## config.mk

```make
export PLATFORM = ihp-sg13g2
export DESIGN_NAME = arb_requester
export DESIGN_NICKNAME = d
export VERILOG_FILES = /design/src/rtl/arb_requester.sv
export SDC_FILE = /design/constraint.sdc
export NUM_CORES = 1
export LEC_CHECK = 0
export BUFFER_PORTS_ARGS = -buffer_cell sg13g2_buf_2
export CAP_MARGIN = 30
export CORE_MARGIN = 17
export CORE_UTILIZATION = 60
export CTS_BUF_LIST = sg13g2_buf_8
export DETAILED_ROUTE_END_ITERATION = 16
export PLACE_DENSITY = 0.83
export SETUP_SLACK_MARGIN = 0.2
export SYNTH_ARGS = -nofsm -noshare
export SYNTH_HDL_FRONTEND = slang
export SYNTH_SLANG_ARGS = --single-unit
```

## constraint.sdc

```tcl
create_clock -name clk -period 1.1 [get_ports clk]
set_input_delay 0.33 -clock clk [delete_from_list [all_inputs] [get_ports clk]]
set_output_delay 0.33 -clock clk [all_outputs]
set_load 0.01 [all_outputs]
```

## src/rtl/arb_requester.sv

```systemverilog
// arb_requester: four independent job requesters that queue jobs, request an arbiter and run fixed-length transfers
// Ports:
//   clk, rst          single clock, synchronous active-high reset
//   job_push[3:0]     enqueue one job for port i
//   Grant[3:0]        arbiter grant, sampled only at the clock edge
//   Req[3:0]          registered request, high exactly while port i is in REQ
//   xfer_active[3:0]  port i is transferring
//   done[3:0]         one-cycle pulse on the last transfer cycle of port i
//   pending           per-port job count, port i at [i*CNT_W +: CNT_W]
//   overflow[3:0]     sticky: a push was dropped on a full port
//   starve[3:0]       sticky: port i waited TIMEOUT cycles ungranted
//   grant_err         sticky: multi-hot grant or grant to a non-requesting port
module arb_requester #(
    parameter int BEAT_LEN = 2,
    parameter int TIMEOUT  = 8,
    parameter int CNT_W    = 3
) (
    input  logic               clk,
    input  logic               rst,
    input  logic [3:0]         job_push,
    input  logic [3:0]         Grant,
    output logic [3:0]         Req,
    output logic [3:0]         xfer_active,
    output logic [3:0]         done,
    output logic [4*CNT_W-1:0] pending,
    output logic [3:0]         overflow,
    output logic [3:0]         starve,
    output logic               grant_err
);
    typedef enum logic [1:0] {IDLE, REQ, XFER, GAP} state_t;

    localparam logic [CNT_W-1:0] FULL = {CNT_W{1'b1}};
    localparam logic [3:0]       LAST = 4'(BEAT_LEN - 1);
    localparam logic [7:0]       TMO  = 8'(TIMEOUT);

    state_t           r_state [4];
    state_t           w_next  [4];
    logic [CNT_W-1:0] r_pend  [4];
    logic [CNT_W-1:0] w_pend  [4];
    logic [3:0]       r_beat  [4];
    logic [7:0]       r_wait  [4];
    logic [3:0]       r_ovf;
    logic [3:0]       r_starve;
    logic             r_gerr;
    logic [3:0]       w_dec;
    logic [3:0]       w_ovf;
    logic [3:0]       w_starve;
    logic             w_gerr;

    always_comb begin
        Req         = '0;
        xfer_active = '0;
        done        = '0;
        pending     = '0;
        w_dec       = '0;
        w_ovf       = '0;
        w_starve    = '0;
        for (int i = 0; i < 4; i++) begin
            w_next[i] = r_state[i];
            w_dec[i]  = r_state[i] == XFER && r_beat[i] == LAST;
            // a push coinciding with the completing job's decrement always fits
            w_ovf[i]  = job_push[i] && !w_dec[i] && r_pend[i] == FULL;
            w_pend[i] = (job_push[i] && !w_dec[i] && !w_ovf[i]) ? r_pend[i] + CNT_W'(1) :
                        (w_dec[i] && !job_push[i]) ? r_pend[i] - CNT_W'(1) : r_pend[i];
            w_starve[i] = r_state[i] == REQ && !Grant[i] && r_wait[i] == TMO - 8'd1;
            case (r_state[i])
                IDLE:    w_next[i] = (r_pend[i] != '0) ? REQ : IDLE;
                REQ:     w_next[i] = Grant[i] ? XFER : REQ;
                XFER:    w_next[i] = w_dec[i] ? GAP : XFER;
                default: w_next[i] = (r_pend[i] != '0) ? REQ : IDLE;
            endcase
            Req[i]         = r_state[i] == REQ;
            xfer_active[i] = r_state[i] == XFER;
            done[i]        = w_dec[i];
            pending[i*CNT_W +: CNT_W] = r_pend[i];
        end
    end

    // multi-hot check: clearing the lowest set bit leaves something behind
    assign w_gerr    = ((Grant & (Grant - 4'd1)) != 4'd0) || ((Grant & ~Req) != 4'd0);
    assign overflow  = r_ovf;
    assign starve    = r_starve;
    assign grant_err = r_gerr;

    always_ff @(posedge clk) begin
        if (rst) begin
            for (int i = 0; i < 4; i++) begin
                r_state[i] <= IDLE;
                r_pend[i]  <= '0;
                r_beat[i]  <= '0;
                r_wait[i]  <= '0;
            end
            r_ovf    <= '0;
            r_starve <= '0;
            r_gerr   <= 1'b0;
        end else begin
            for (int i = 0; i < 4; i++) begin
                r_state[i] <= w_next[i];
                r_pend[i]  <= w_pend[i];
                r_beat[i]  <= (r_state[i] == XFER && !w_dec[i]) ? r_beat[i] + 4'd1 : 4'd0;
                // zero outside REQ, so every REQ entry starts from a cleared count
                r_wait[i]  <= (r_state[i] == REQ && !Grant[i]) ?
                              ((r_wait[i] == TMO) ? TMO : r_wait[i] + 8'd1) : 8'd0;
            end
            r_ovf    <= r_ovf | w_ovf;
            r_starve <= r_starve | w_starve;
            r_gerr   <= r_gerr | w_gerr;
        end
    end
endmodule

```

==> results of run 1 <==
==> placed cells by master (no fill, tap or decap), drive strengths merged, types with 10 or more instances in the layout <==
cell    netlist  routed
nor2b        13      13
nand2        30      30
nor4         16      16
nor2         53      53
xor2         28      28
a21oi        24      24
buf          25     189
nand3        11      11
tiehi         1      77
dfrbpq       77      77
nand2b       17      17
nor3         20      20
inv          34      37
o21ai        10      10
xnor2        12      12
==> per-stage QoR <==
step                      setup TNS, ns  std cells  area [um^2]  power [uW]  utilization, %
after global placement                0        550         8260        4420            67.7
after global routing              -3.90        679        10400        6970            85.0
after CTS                        -0.290        644         9710        6490            79.6
after floorplan                       0        512         8080        4310               -
after detailed placement              0        550         8260        4440            67.7
final                             -1.93        679        10400        6800            85.0
==> layer usage <==
| metal | track usage (%) | vias up | wire, um |
|---|---|---|---|
| Metal5 | 0 | - | 7 |
| Metal4 | 0.304 | 2 | 2460 |
| Metal3 | 12.2 | 337 | 6570 |
| Metal2 | 28.7 | 2026 | 10500 |
| Metal1 | - | 1932 | - |
==> sequential cells by signal, summed over array words and instances (netlist names) <==
register   count
grant_err      1
overflow       4
r_beat        16
r_pend        12
r_state        8
r_wait        32
starve         4
==> worst max-delay path by stage <==
stage | slack (ns) | depth (start not counted) | start | endpoint
after floorplan | 0.15 | 5 | r_state[1][0]$_SDFF_PP0_ | done[1]
after detailed placement | 0.04 | 4 | job_push[2] | r_pend[2][2]$_SDFFE_PP0P_
after global routing | -0.20 | 8 | r_state[0][0]$_SDFF_PP0_ | starve[0]$_SDFF_PP0_
final | -0.13 | 4 | r_beat[0][1]$_SDFF_PP0_ | done[0]
after global placement | 0.06 | 4 | rst | r_pend[2][1]$_SDFFE_PP0P_
after CTS | -0.08 | 4 | r_beat[2][3]$_SDFF_PP0_ | done[2]
==> power by group through the flow <==
stage,Sequential [uW],Clock [uW],Combinational [uW]
after floorplan,3980,0,327
after global placement,3990,0,434
after detailed placement,3990,0,445
after CTS,3970,1880,640
after global routing,3970,2060,939
final,3970,1950,885
==> final cells by class <==
type | instances | area (um^2) | area share [%]
flip-flops and latches | 77 | 3820 | 36.8
multi-input cells | 299 | 3390 | 32.7
repair buffers | 172 | 1900 | 18.3
tie cells | 77 | 559 | 5.39
clock buffers | 17 | 401 | 3.86
inverters | 34 | 287 | 2.76
clock inverters | 3 | 16.3 | 0.157
==> what timing repair did <==
| item | in CTS | in global routing |
|---|---|---|
| hold endpoints to repair | 0 | 0 |
| gates resized for setup | 92 | 80 |
| setup buffers | 74 | 35 |
| pin swaps | 39 | 34 |
| endpoints found under the setup margin | 54 | 86 |
==> worst max-delay path, delay by kind of cell (launching register included) <==
family	cells	cell delay, ns
buf+inv	2	0.11
flops	1	0.20
simple gates	2	0.37
==> logic make-up (layout without fill, tap and decap cells) <==
logic type / count (synthesis) / count (layout) / synth area share [%]
simple gates: 203 / 203 / 25.8
compound gates: 48 / 48 / 6.67
mux: 8 / 8 / 2.01
xor+xnor: 40 / 40 / 7.76
other cells: 1 / 77 / 0.0970
buf+inv: 59 / 226 / 7.25
flops: 77 / 77 / 50.4
==> results.py, run 1 <==
metrics = {
    "outcome": {
        "outcome": "finished with violations",
        "violations": "max-fanout violations, negative setup slack",
    },
    "critical_path": {
        "r2r-end": "starve[0]$_SDFF_PP0_",
        "max_stage_delay_ns": 0.25,
        "crit_path_end_kind": "primary output",
        "cp.arrival_ns": 0.90,
        "r2r-start": "r_state[0][0]$_SDFF_PP0_",
        "path_cells": "nand2b_1 > or3_2 > inv_8 > buf_8",
        "r2r_slack_ns": -0.12,
        "slowest_stage": "or3_2",
        "critPathKind": "reg -> out",
        "r2r_cells": 8,
        "cp.required_ns": 0.77,
        "cp_max_fo": 5,
        "worstSetupStartpointType": "register",
    },
    "synthesis": {
        "yosysUniqueCellTypes": 39,
        "synth_top_area_share_pct": 50.4,
        "synth_top_cells_by_area": "dfrbpq_1 (50%), xor2_1 (5.4%), nor2_1 (5.1%)",
        "synth.avg_cell_area_um2": 17.2,
        "yosysMostFrequentCell": "dfrbpq_1",
        "ys_warn_count": 1,
        "syn_inst": 436,
        "ys_seq_area_share_pct": 50.4,
        "synth-seq-cells": 77,
        "ys_top_cells_by_count": "dfrbpq_1 (77), nor2_1 (53), nand2_1 (29)",
        "ys.flop_type": "dfrbpq_1",
        "synthesis.area_mm2": 0.00748,
        "yosys.area.top_type": "dfrbpq_1",
    },
    "clocking": {
        "path_clk_slew_ns": 0.03,
        "cts_tree": "done",
        "hold_buffers": 0,
        "cts_buffer_depth": 2,
        "h-tree-depth": 4,
        "clock_latency_ns": 0.23,
        "cts_root_buffer": "buf_8",
        "cts_buffers": 17,
        "clock_sinks": 77,
    },
    "min_path": {
        "hold_end": "r_wait[3][0]$_SDFF_PP0_",
        "worstHoldPathType": "reg -> reg",
        "holdPathStages": 1,
        "hold_start": "r_wait[3][0]$_SDFF_PP0_",
    },
    "timing": {
        "slew_violations": 0,
        "finalCritPeriodShare_pct": 112,
        "slew_headroom_pct": 90.1,
        "rsz0062_at_grt": "yes",
        "fmax_ghz": 0.812,
        "hold_ws_ns": 0.283,
        "setup-violations-final": 34,
        "finalHoldViolations": 0,
        "worst_slack_ns": -0.131,
        "period_needed_ns": 1.23,
        "fin_skew_ns": 0.00707,
        "worst_pin_slew_ns": 0.249,
        "drv_fanout": 1,
    },
    "power": {
        "power_density_mw_per_mm2": 656,
        "max-vdd-ir-drop_uv": 7510,
        "power_switching_uw": 1310,
        "p_leak_uw": 0.213,
        "power.share.switching_pct": 19.2,
        "p_seq_share_pct": 58.4,
        "p_int_uw": 5500,
        "clockPowerShare_pct": 28.6,
        "combPwrFrac_pct": 13.0,
    },
    "cells_and_area": {
        "insertedDiodeCount": 0,
        "nFillCells": 371,
        "drive_gt1_share_pct": 32.0,
        "area_growth_pct": 38.7,
        "nets": 688,
    },
    "place": {
        "portBuffers": 42,
        "hpwl_um": 9140,
        "gp_congestion": 0.483,
        "post-place-ws_ns": 0.0377,
    },
    "global_route": {
        "grt_max_degree": 17,
        "grt_pass1_vias": 3674,
        "antenna_found_initial": 0,
        "grt_overflow": 0,
        "grt_use_total_pct": 9.77,
        "grt_pass1_wl_um": 23800,
    },
    "floorplan": {
        "die_w_um": 146,
        "pin_count": 43,
        "die-area_mm2": 0.0212,
        "die_height_um": 146,
        "nWellTaps": 0,
        "start_util_pct": 61.3,
        "core_area_mm2": 0.0122,
        "num_rows": 29,
    },
    "route": {
        "drtIter0Drc": 409,
        "vias_per_cell": 6.33,
        "drc_errors": 0,
        "antenna_left": 0,
        "drt-pass1-iter-count": 5,
        "wirelength_um": 19500,
        "vias": 4297,
        "wl_per_cell_um": 28.7,
    },
    "job": {
        "cap_violations": 0,
    },
}
Power figures use the tool's default switching activity.
==> run 2, diff against run 1 <==
ABC_AREA = 1   (was unset)
PLACE_DENSITY = 0.84   (was 0.83)
==> results.py, run 2 <==
metrics = {
    "outcome": {
        "outcome": "finished with violations",
        "violations": "max-fanout violations, negative setup slack",
    },
    "clocking": {
        "hold_buffers": 0,
        "path_clk_slew_ns": 0.03,
        "cts_root_buffer": "buf_8",
        "cts_buffer_depth": 2,
        "cts_buffers": 17,
        "h-tree-depth": 4,
        "cts_tree": "done",
        "clock_latency_ns": 0.23,
        "clock_sinks": 77,
    },
    "timing": {
        "drv_fanout": 1,
        "rsz0062_at_grt": "yes",
        "setup-violations-final": 22,
        "worst_pin_slew_ns": 0.275,
        "final.setup.tns_ns": -1.87,
        "finalCritPeriodShare_pct": 116,
        "slew_violations": 0,
        "period_needed_ns": 1.27,
        "finalHoldViolations": 0,
        "slew_headroom_pct": 89.0,
        "hold_ws_ns": 0.291,
        "fmax_ghz": 0.785,
        "worst_slack_ns": -0.174,
        "fin_skew_ns": 0.0113,
    },
    "cells_and_area": {
        "regMostFlops": "r_wait",
        "insertedDiodeCount": 0,
        "drive_gt1_share_pct": 42.5,
        "nets": 811,
        "design_area_mm2": 0.0109,
        "reg_top3": "r_wait (32), r_beat (16), r_pend (12)",
        "area_growth_pct": 55.6,
        "layout_common_cells": "buf_1 (128), tiehi (77), buf_2 (75)",
        "final_common_cell": "buf_1",
        "instances_no_fill": 811,
        "largest_register_ffs": 32,
    },
    "route": {
        "wirelength_um": 24100,
        "vias_per_cell": 6.47,
        "drt-pass1-iter-count": 5,
        "drtIter0Drc": 751,
        "wl_per_cell_um": 29.8,
        "vias": 5251,
        "antenna_left": 0,
        "drc_errors": 0,
    },
    "critical_path": {
        "critPathBufInv": 3,
        "cp_num_cells": 11,
        "critical_path.most_common_cell": "nor2_1",
        "r2r-end": "r_pend[1][2]$_SDFFE_PP0P_",
        "critPathKind": "reg -> reg",
        "worstSetupStartpointType": "register",
        "cp_max_fo": 3,
        "cp.required_ns": 1.21,
        "cp.arrival_ns": 1.38,
        "r2r-start": "r_state[1][1]$_SDFF_PP0_",
        "path_cells": "inv_4 > nor2_2 > nand3_1 > buf_2 > buf_8 > nand3b_1 > nand2_1 > o21ai_1 > nor2_1 > nor2_1 > a21oi_1",
        "slowest_stage": "dfrbpq_2",
        "r2r_slack_ns": -0.17,
        "r2r_cells": 11,
        "crit_path_end_kind": "register",
        "max_stage_delay_ns": 0.20,
        "critical-path-top-delay-family": "simple AND/OR/NAND/NOR gates",
    },
    "min_path": {
        "hold_start": "overflow[1]$_SDFF_PP0_",
        "hold_end": "overflow[1]$_SDFF_PP0_",
        "holdPathStages": 2,
        "worstHoldPathType": "reg -> reg",
    },
    "synthesis": {
        "ys.flop_type": "dfrbpq_1",
        "ys_warn_count": 1,
        "synth_top_cells_by_area": "dfrbpq_1 (54%), nor2_1 (9.5%), nand2_1 (8.1%)",
        "ys_seq_area_share_pct": 54.1,
        "synth_top_area_share_pct": 54.1,
        "yosysUniqueCellTypes": 23,
        "yosysMostFrequentCell": "nor2_1",
        "synth-seq-cells": 77,
        "ys_top_cells_by_count": "nor2_1 (91), inv_1 (79), nand2_1 (78)",
        "syn_inst": 488,
        "synthesis.area_mm2": 0.00698,
        "yosys.area.top_type": "dfrbpq_1",
        "synth.avg_cell_area_um2": 14.3,
    },
    "global_route": {
        "grt_pass1_wl_um": 26400,
        "grt_overflow": 0,
        "antenna_found_initial": 0,
        "grt_pass1_vias": 4100,
        "grt_use_total_pct": 11.7,
        "grt_max_degree": 17,
    },
    "place": {
        "gp_congestion": 0.489,
        "placed_area_mm2": 0.00817,
        "hpwl_um": 9470,
        "placed_cells": 626,
        "portBuffers": 42,
    },
    "power": {
        "power_density_mw_per_mm2": 656,
        "p_leak_uw": 0.151,
        "finalPower_uw": 7120,
        "max-vdd-ir-drop_uv": 14800,
    },
    "floorplan": {
        "die_w_um": 142,
        "die_height_um": 142,
        "pin_count": 43,
        "core_area_mm2": 0.0114,
        "die-area_mm2": 0.0201,
        "start_util_pct": 61.3,
        "num_rows": 28,
        "nWellTaps": 0,
    },
    "job": {
        "cap_violations": 0,
    },
}
[run 2: changes by cell type after synthesis, sizes merged, moves of 9 or more]
cell   previous run  this run
nand2            30        81
inv              34        81
nor2             53        96
xor2             28         0
nor3             20        45
buf              25         3
xnor2            12         1
a21oi            24        34
nor4             16         7
o21ai            10        19
[run 2: area by class of cell]
type                    instances  area, um^2
clock buffers                  17         401
clock inverters                12        65.3
fillers                       187         519
inverters                      81         533
multi-input cells             326        3450
flip-flops and latches         77        3840
tie cells                      77         559
repair buffers                221        2010
[run 2: tightest hold or removal path, stage by stage, from the launching register on]
cell	delay [ns]
dfrbpq_1	0.19
a21oi_2	0.04
nor2_1	0.03
[run 2: cell families after synthesis]
kind of cell              synth area share, %
AOI/OAI and AO/OA                        7.07
xor gates and xnor gates                0.208
buffers and inverters                    6.84
DFF                                      54.1
other                                   0.104
and+or+nand+nor                          31.7
[run 2: layer usage]
layer | track usage [%] | up-vias | wire [um]
Metal5 | 0 | - | 134
Metal3 | 14.0 | 661 | 8210
Metal4 | 1.27 | 42 | 4630
Metal1 | - | 2166 | -
Metal2 | 34.1 | 2382 | 11200
[run 2: worst max path at each step]
stage | to | slack, ns | start
after detailed placement | r_pend[0][1]$_SDFFE_PP0P_ | -0.02 | r_state[0][0]$_SDFF_PP0_
after global routing | r_pend[1][2]$_SDFFE_PP0P_ | -0.29 | r_state[1][1]$_SDFF_PP0_
final | r_pend[1][2]$_SDFFE_PP0P_ | -0.17 | r_state[1][1]$_SDFF_PP0_
after global placement | r_pend[3][1]$_SDFFE_PP0P_ | 0.04 | job_push[3]
after CTS | done[1] | -0.02 | r_state[1][1]$_SDFF_PP0_
after floorplan | r_pend[3][1]$_SDFFE_PP0P_ | 0.003 | r_state[3][1]$_SDFF_PP0_
[run 2: stage by stage]
step	utilization [%]	setup WS, ns
floorplan	-	0.00311
global placement	71.8	0.0371
detailed placement	71.8	-0.0202
CTS	87.0	-0.0177
global route	95.4	-0.289
finish	95.4	-0.174
[run 2: power by group]
group / switching (uW) / internal (uW)
Sequential: 73.7 / 3960
Combinational: 600 / 437
Clock: 887 / 1160
[run 2: repair_timing]
item,4_1_cts,5_1_grt
pin swaps,52,72
setup buffers,96,60
setup endpoints to repair,55,88
resized for setup,130,118
==> run 3, diff against run 2 <==
CORE_MARGIN = 22   (was 17)
==> results.py, run 3 (synthesis results as in run 2) <==
metrics = {
    "outcome": {
        "outcome": "finished with violations",
        "violations": "max-fanout violations, negative setup slack",
    },
    "cells_and_area": {
        "insertedDiodeCount": 0,
        "final_common_cell": "buf_1",
        "fin_util_pct": 95.2,
        "design_area_mm2": 0.0108,
        "area_growth_pct": 55.3,
        "nets": 792,
        "layout_common_cells": "buf_1 (110), tiehi (77), buf_2 (62)",
        "reg_top3": "r_wait (32), r_beat (16), r_pend (12)",
        "drive_gt1_share_pct": 42.2,
        "largest_register_ffs": 32,
        "regMostFlops": "r_wait",
    },
    "global_route": {
        "grt_overflow": 0,
        "grt_use_total_pct": 8.99,
        "use_metal4_pct": 0.611,
        "antenna_found_initial": 0,
        "grt_max_degree": 17,
        "grt_most_used_layer": "Metal2",
        "grt_pass1_wl_um": 24000,
        "use_metal3_pct": 11.9,
        "grt_pass1_vias": 3851,
        "use_metal2_pct": 25.3,
    },
    "floorplan": {
        "nWellTaps": 0,
        "num_rows": 28,
        "pin_count": 43,
        "die_w_um": 152,
        "start_util_pct": 61.3,
        "die-area_mm2": 0.0231,
        "die_height_um": 152,
        "core_area_mm2": 0.0114,
    },
    "clocking": {
        "cts_root_buffer": "buf_8",
        "hold_buffers": 0,
        "clock_latency_ns": 0.24,
        "clock_sinks": 77,
        "cts_buffers": 17,
        "cts_tree": "done",
        "path_clk_slew_ns": 0.03,
        "cts_buffer_depth": 2,
        "h-tree-depth": 4,
    },
    "route": {
        "wl_per_cell_um": 30.7,
        "drt-pass1-iter-count": 5,
        "vias": 5088,
        "vias_per_cell": 6.42,
        "drtIter0Drc": 633,
        "drc_errors": 0,
        "wirelength_um": 24300,
        "antenna_left": 0,
    },
    "power": {
        "power.share.switching_pct": 22.0,
        "p_seq_share_pct": 56.2,
        "max-vdd-ir-drop_uv": 9560,
        "p_int_uw": 5620,
        "finalPower_uw": 7210,
        "clockPowerShare_pct": 28.4,
        "combPwrFrac_pct": 15.4,
        "p_leak_uw": 0.153,
        "power_switching_uw": 1590,
        "power_density_mw_per_mm2": 665,
    },
    "timing": {
        "worst_slack_ns": -0.165,
        "fmax_ghz": 0.790,
        "worst_pin_slew_ns": 0.349,
        "slew_violations": 0,
        "finalCritPeriodShare_pct": 115,
        "fin_skew_ns": 0.0107,
        "setup-violations-final": 30,
        "drv_fanout": 1,
        "period_needed_ns": 1.27,
        "finalHoldViolations": 0,
        "slew_headroom_pct": 86.1,
        "rsz0062_at_grt": "yes",
    },
    "critical_path": {
        "crit_path_end_kind": "register",
        "cp.required_ns": 1.21,
        "cp.arrival_ns": 1.37,
        "cp_max_fo": 4,
        "critPathKind": "reg -> reg",
        "r2r_slack_ns": -0.17,
        "worstSetupStartpointType": "register",
    },
    "place": {
        "portBuffers": 42,
        "hpwl_um": 9060,
        "gp_congestion": 0.539,
        "placed_area_mm2": 0.00820,
    },
    "min_path": {
        "worstHoldPathType": "reg -> reg",
    },
    "job": {
        "cap_violations": 0,
    },
}
## run 3: cell count changes in the layout (fill, tap and decap cells not counted), sizes merged
cell / previous run / this run
buf: 238 / 219
## run 3: stage by stage
stage / setup TNS (ns) / instances / hold slack [ns] / worst slack, ns
3_3_place_gp: 0 / 628 / 0.258 / 0.0367
5_1_grt: -4.04 / 792 / 0.305 / -0.228
2_1_floorplan: 0 / 564 / 0.245 / 0.00311
3_5_place_dp: -0.0174 / 628 / 0.257 / -0.0174
6_report: -2.42 / 792 / 0.294 / -0.165
4_1_cts: -0.0432 / 743 / 0.265 / -0.0214
## run 3: what timing repair did
item                                    4_1_cts  5_1_grt
setup buffers                                86       49
endpoints found under the setup margin       49       81
pin swaps                                    35       53
gates resized for setup                     108      131
## run 3: cell type report
cell class | instances | area [um^2]
clock buffers | 17 | 401
flip-flops and latches | 77 | 3840
repair buffers | 202 | 2020
multi-input cells | 326 | 3430
tie cells | 77 | 559
clock inverters | 12 | 65.3
fillers | 203 | 546
inverters | 81 | 521
## run 3: final timing paths
| kind | startpoint | endpoint | cells after the start |
|---|---|---|---|
| setup / recovery | r_beat[2][0]$_SDFF_PP0_ | r_pend[2][1]$_SDFFE_PP0P_ | 13 |
| hold / removal | overflow[1]$_SDFF_PP0_ | overflow[1]$_SDFF_PP0_ | 2 |
| setup reg to reg | r_beat[2][0]$_SDFF_PP0_ | r_pend[2][1]$_SDFFE_PP0P_ | 13 |
| hold reg to reg | overflow[1]$_SDFF_PP0_ | overflow[1]$_SDFF_PP0_ | 2 |
## run 3: power groups by stage
| stage | clock network, uW | registers [uW] | logic (uW) |
|---|---|---|---|
| CTS | 1960 | 4020 | 748 |
| global placement | 0 | 4030 | 537 |
| detailed placement | 0 | 4040 | 552 |
| floorplan | 0 | 4040 | 340 |
| global route | 2140 | 4050 | 1160 |
| finish | 2050 | 4050 | 1110 |
## run 3: critical path, stage by stage, from the launching register on
cell and delay (ns):
dfrbpq_2 0.19, inv_2 0.04, nor2_2 0.07, nand2_2 0.07, nor2b_2 0.09, buf_8 0.10, buf_2 0.08, nor2_2 0.05
inv_2 0.06, nand2_1 0.09, nand2_1 0.08, xnor2_1 0.11, nor2_2 0.06, nor2_2 0.05
## run 3: per-layer routing
metal	part of all wire [%]	wire length, um
Metal4	17	4050
Metal5	0.25	60
Metal3	35	8560
Metal2	48	11600
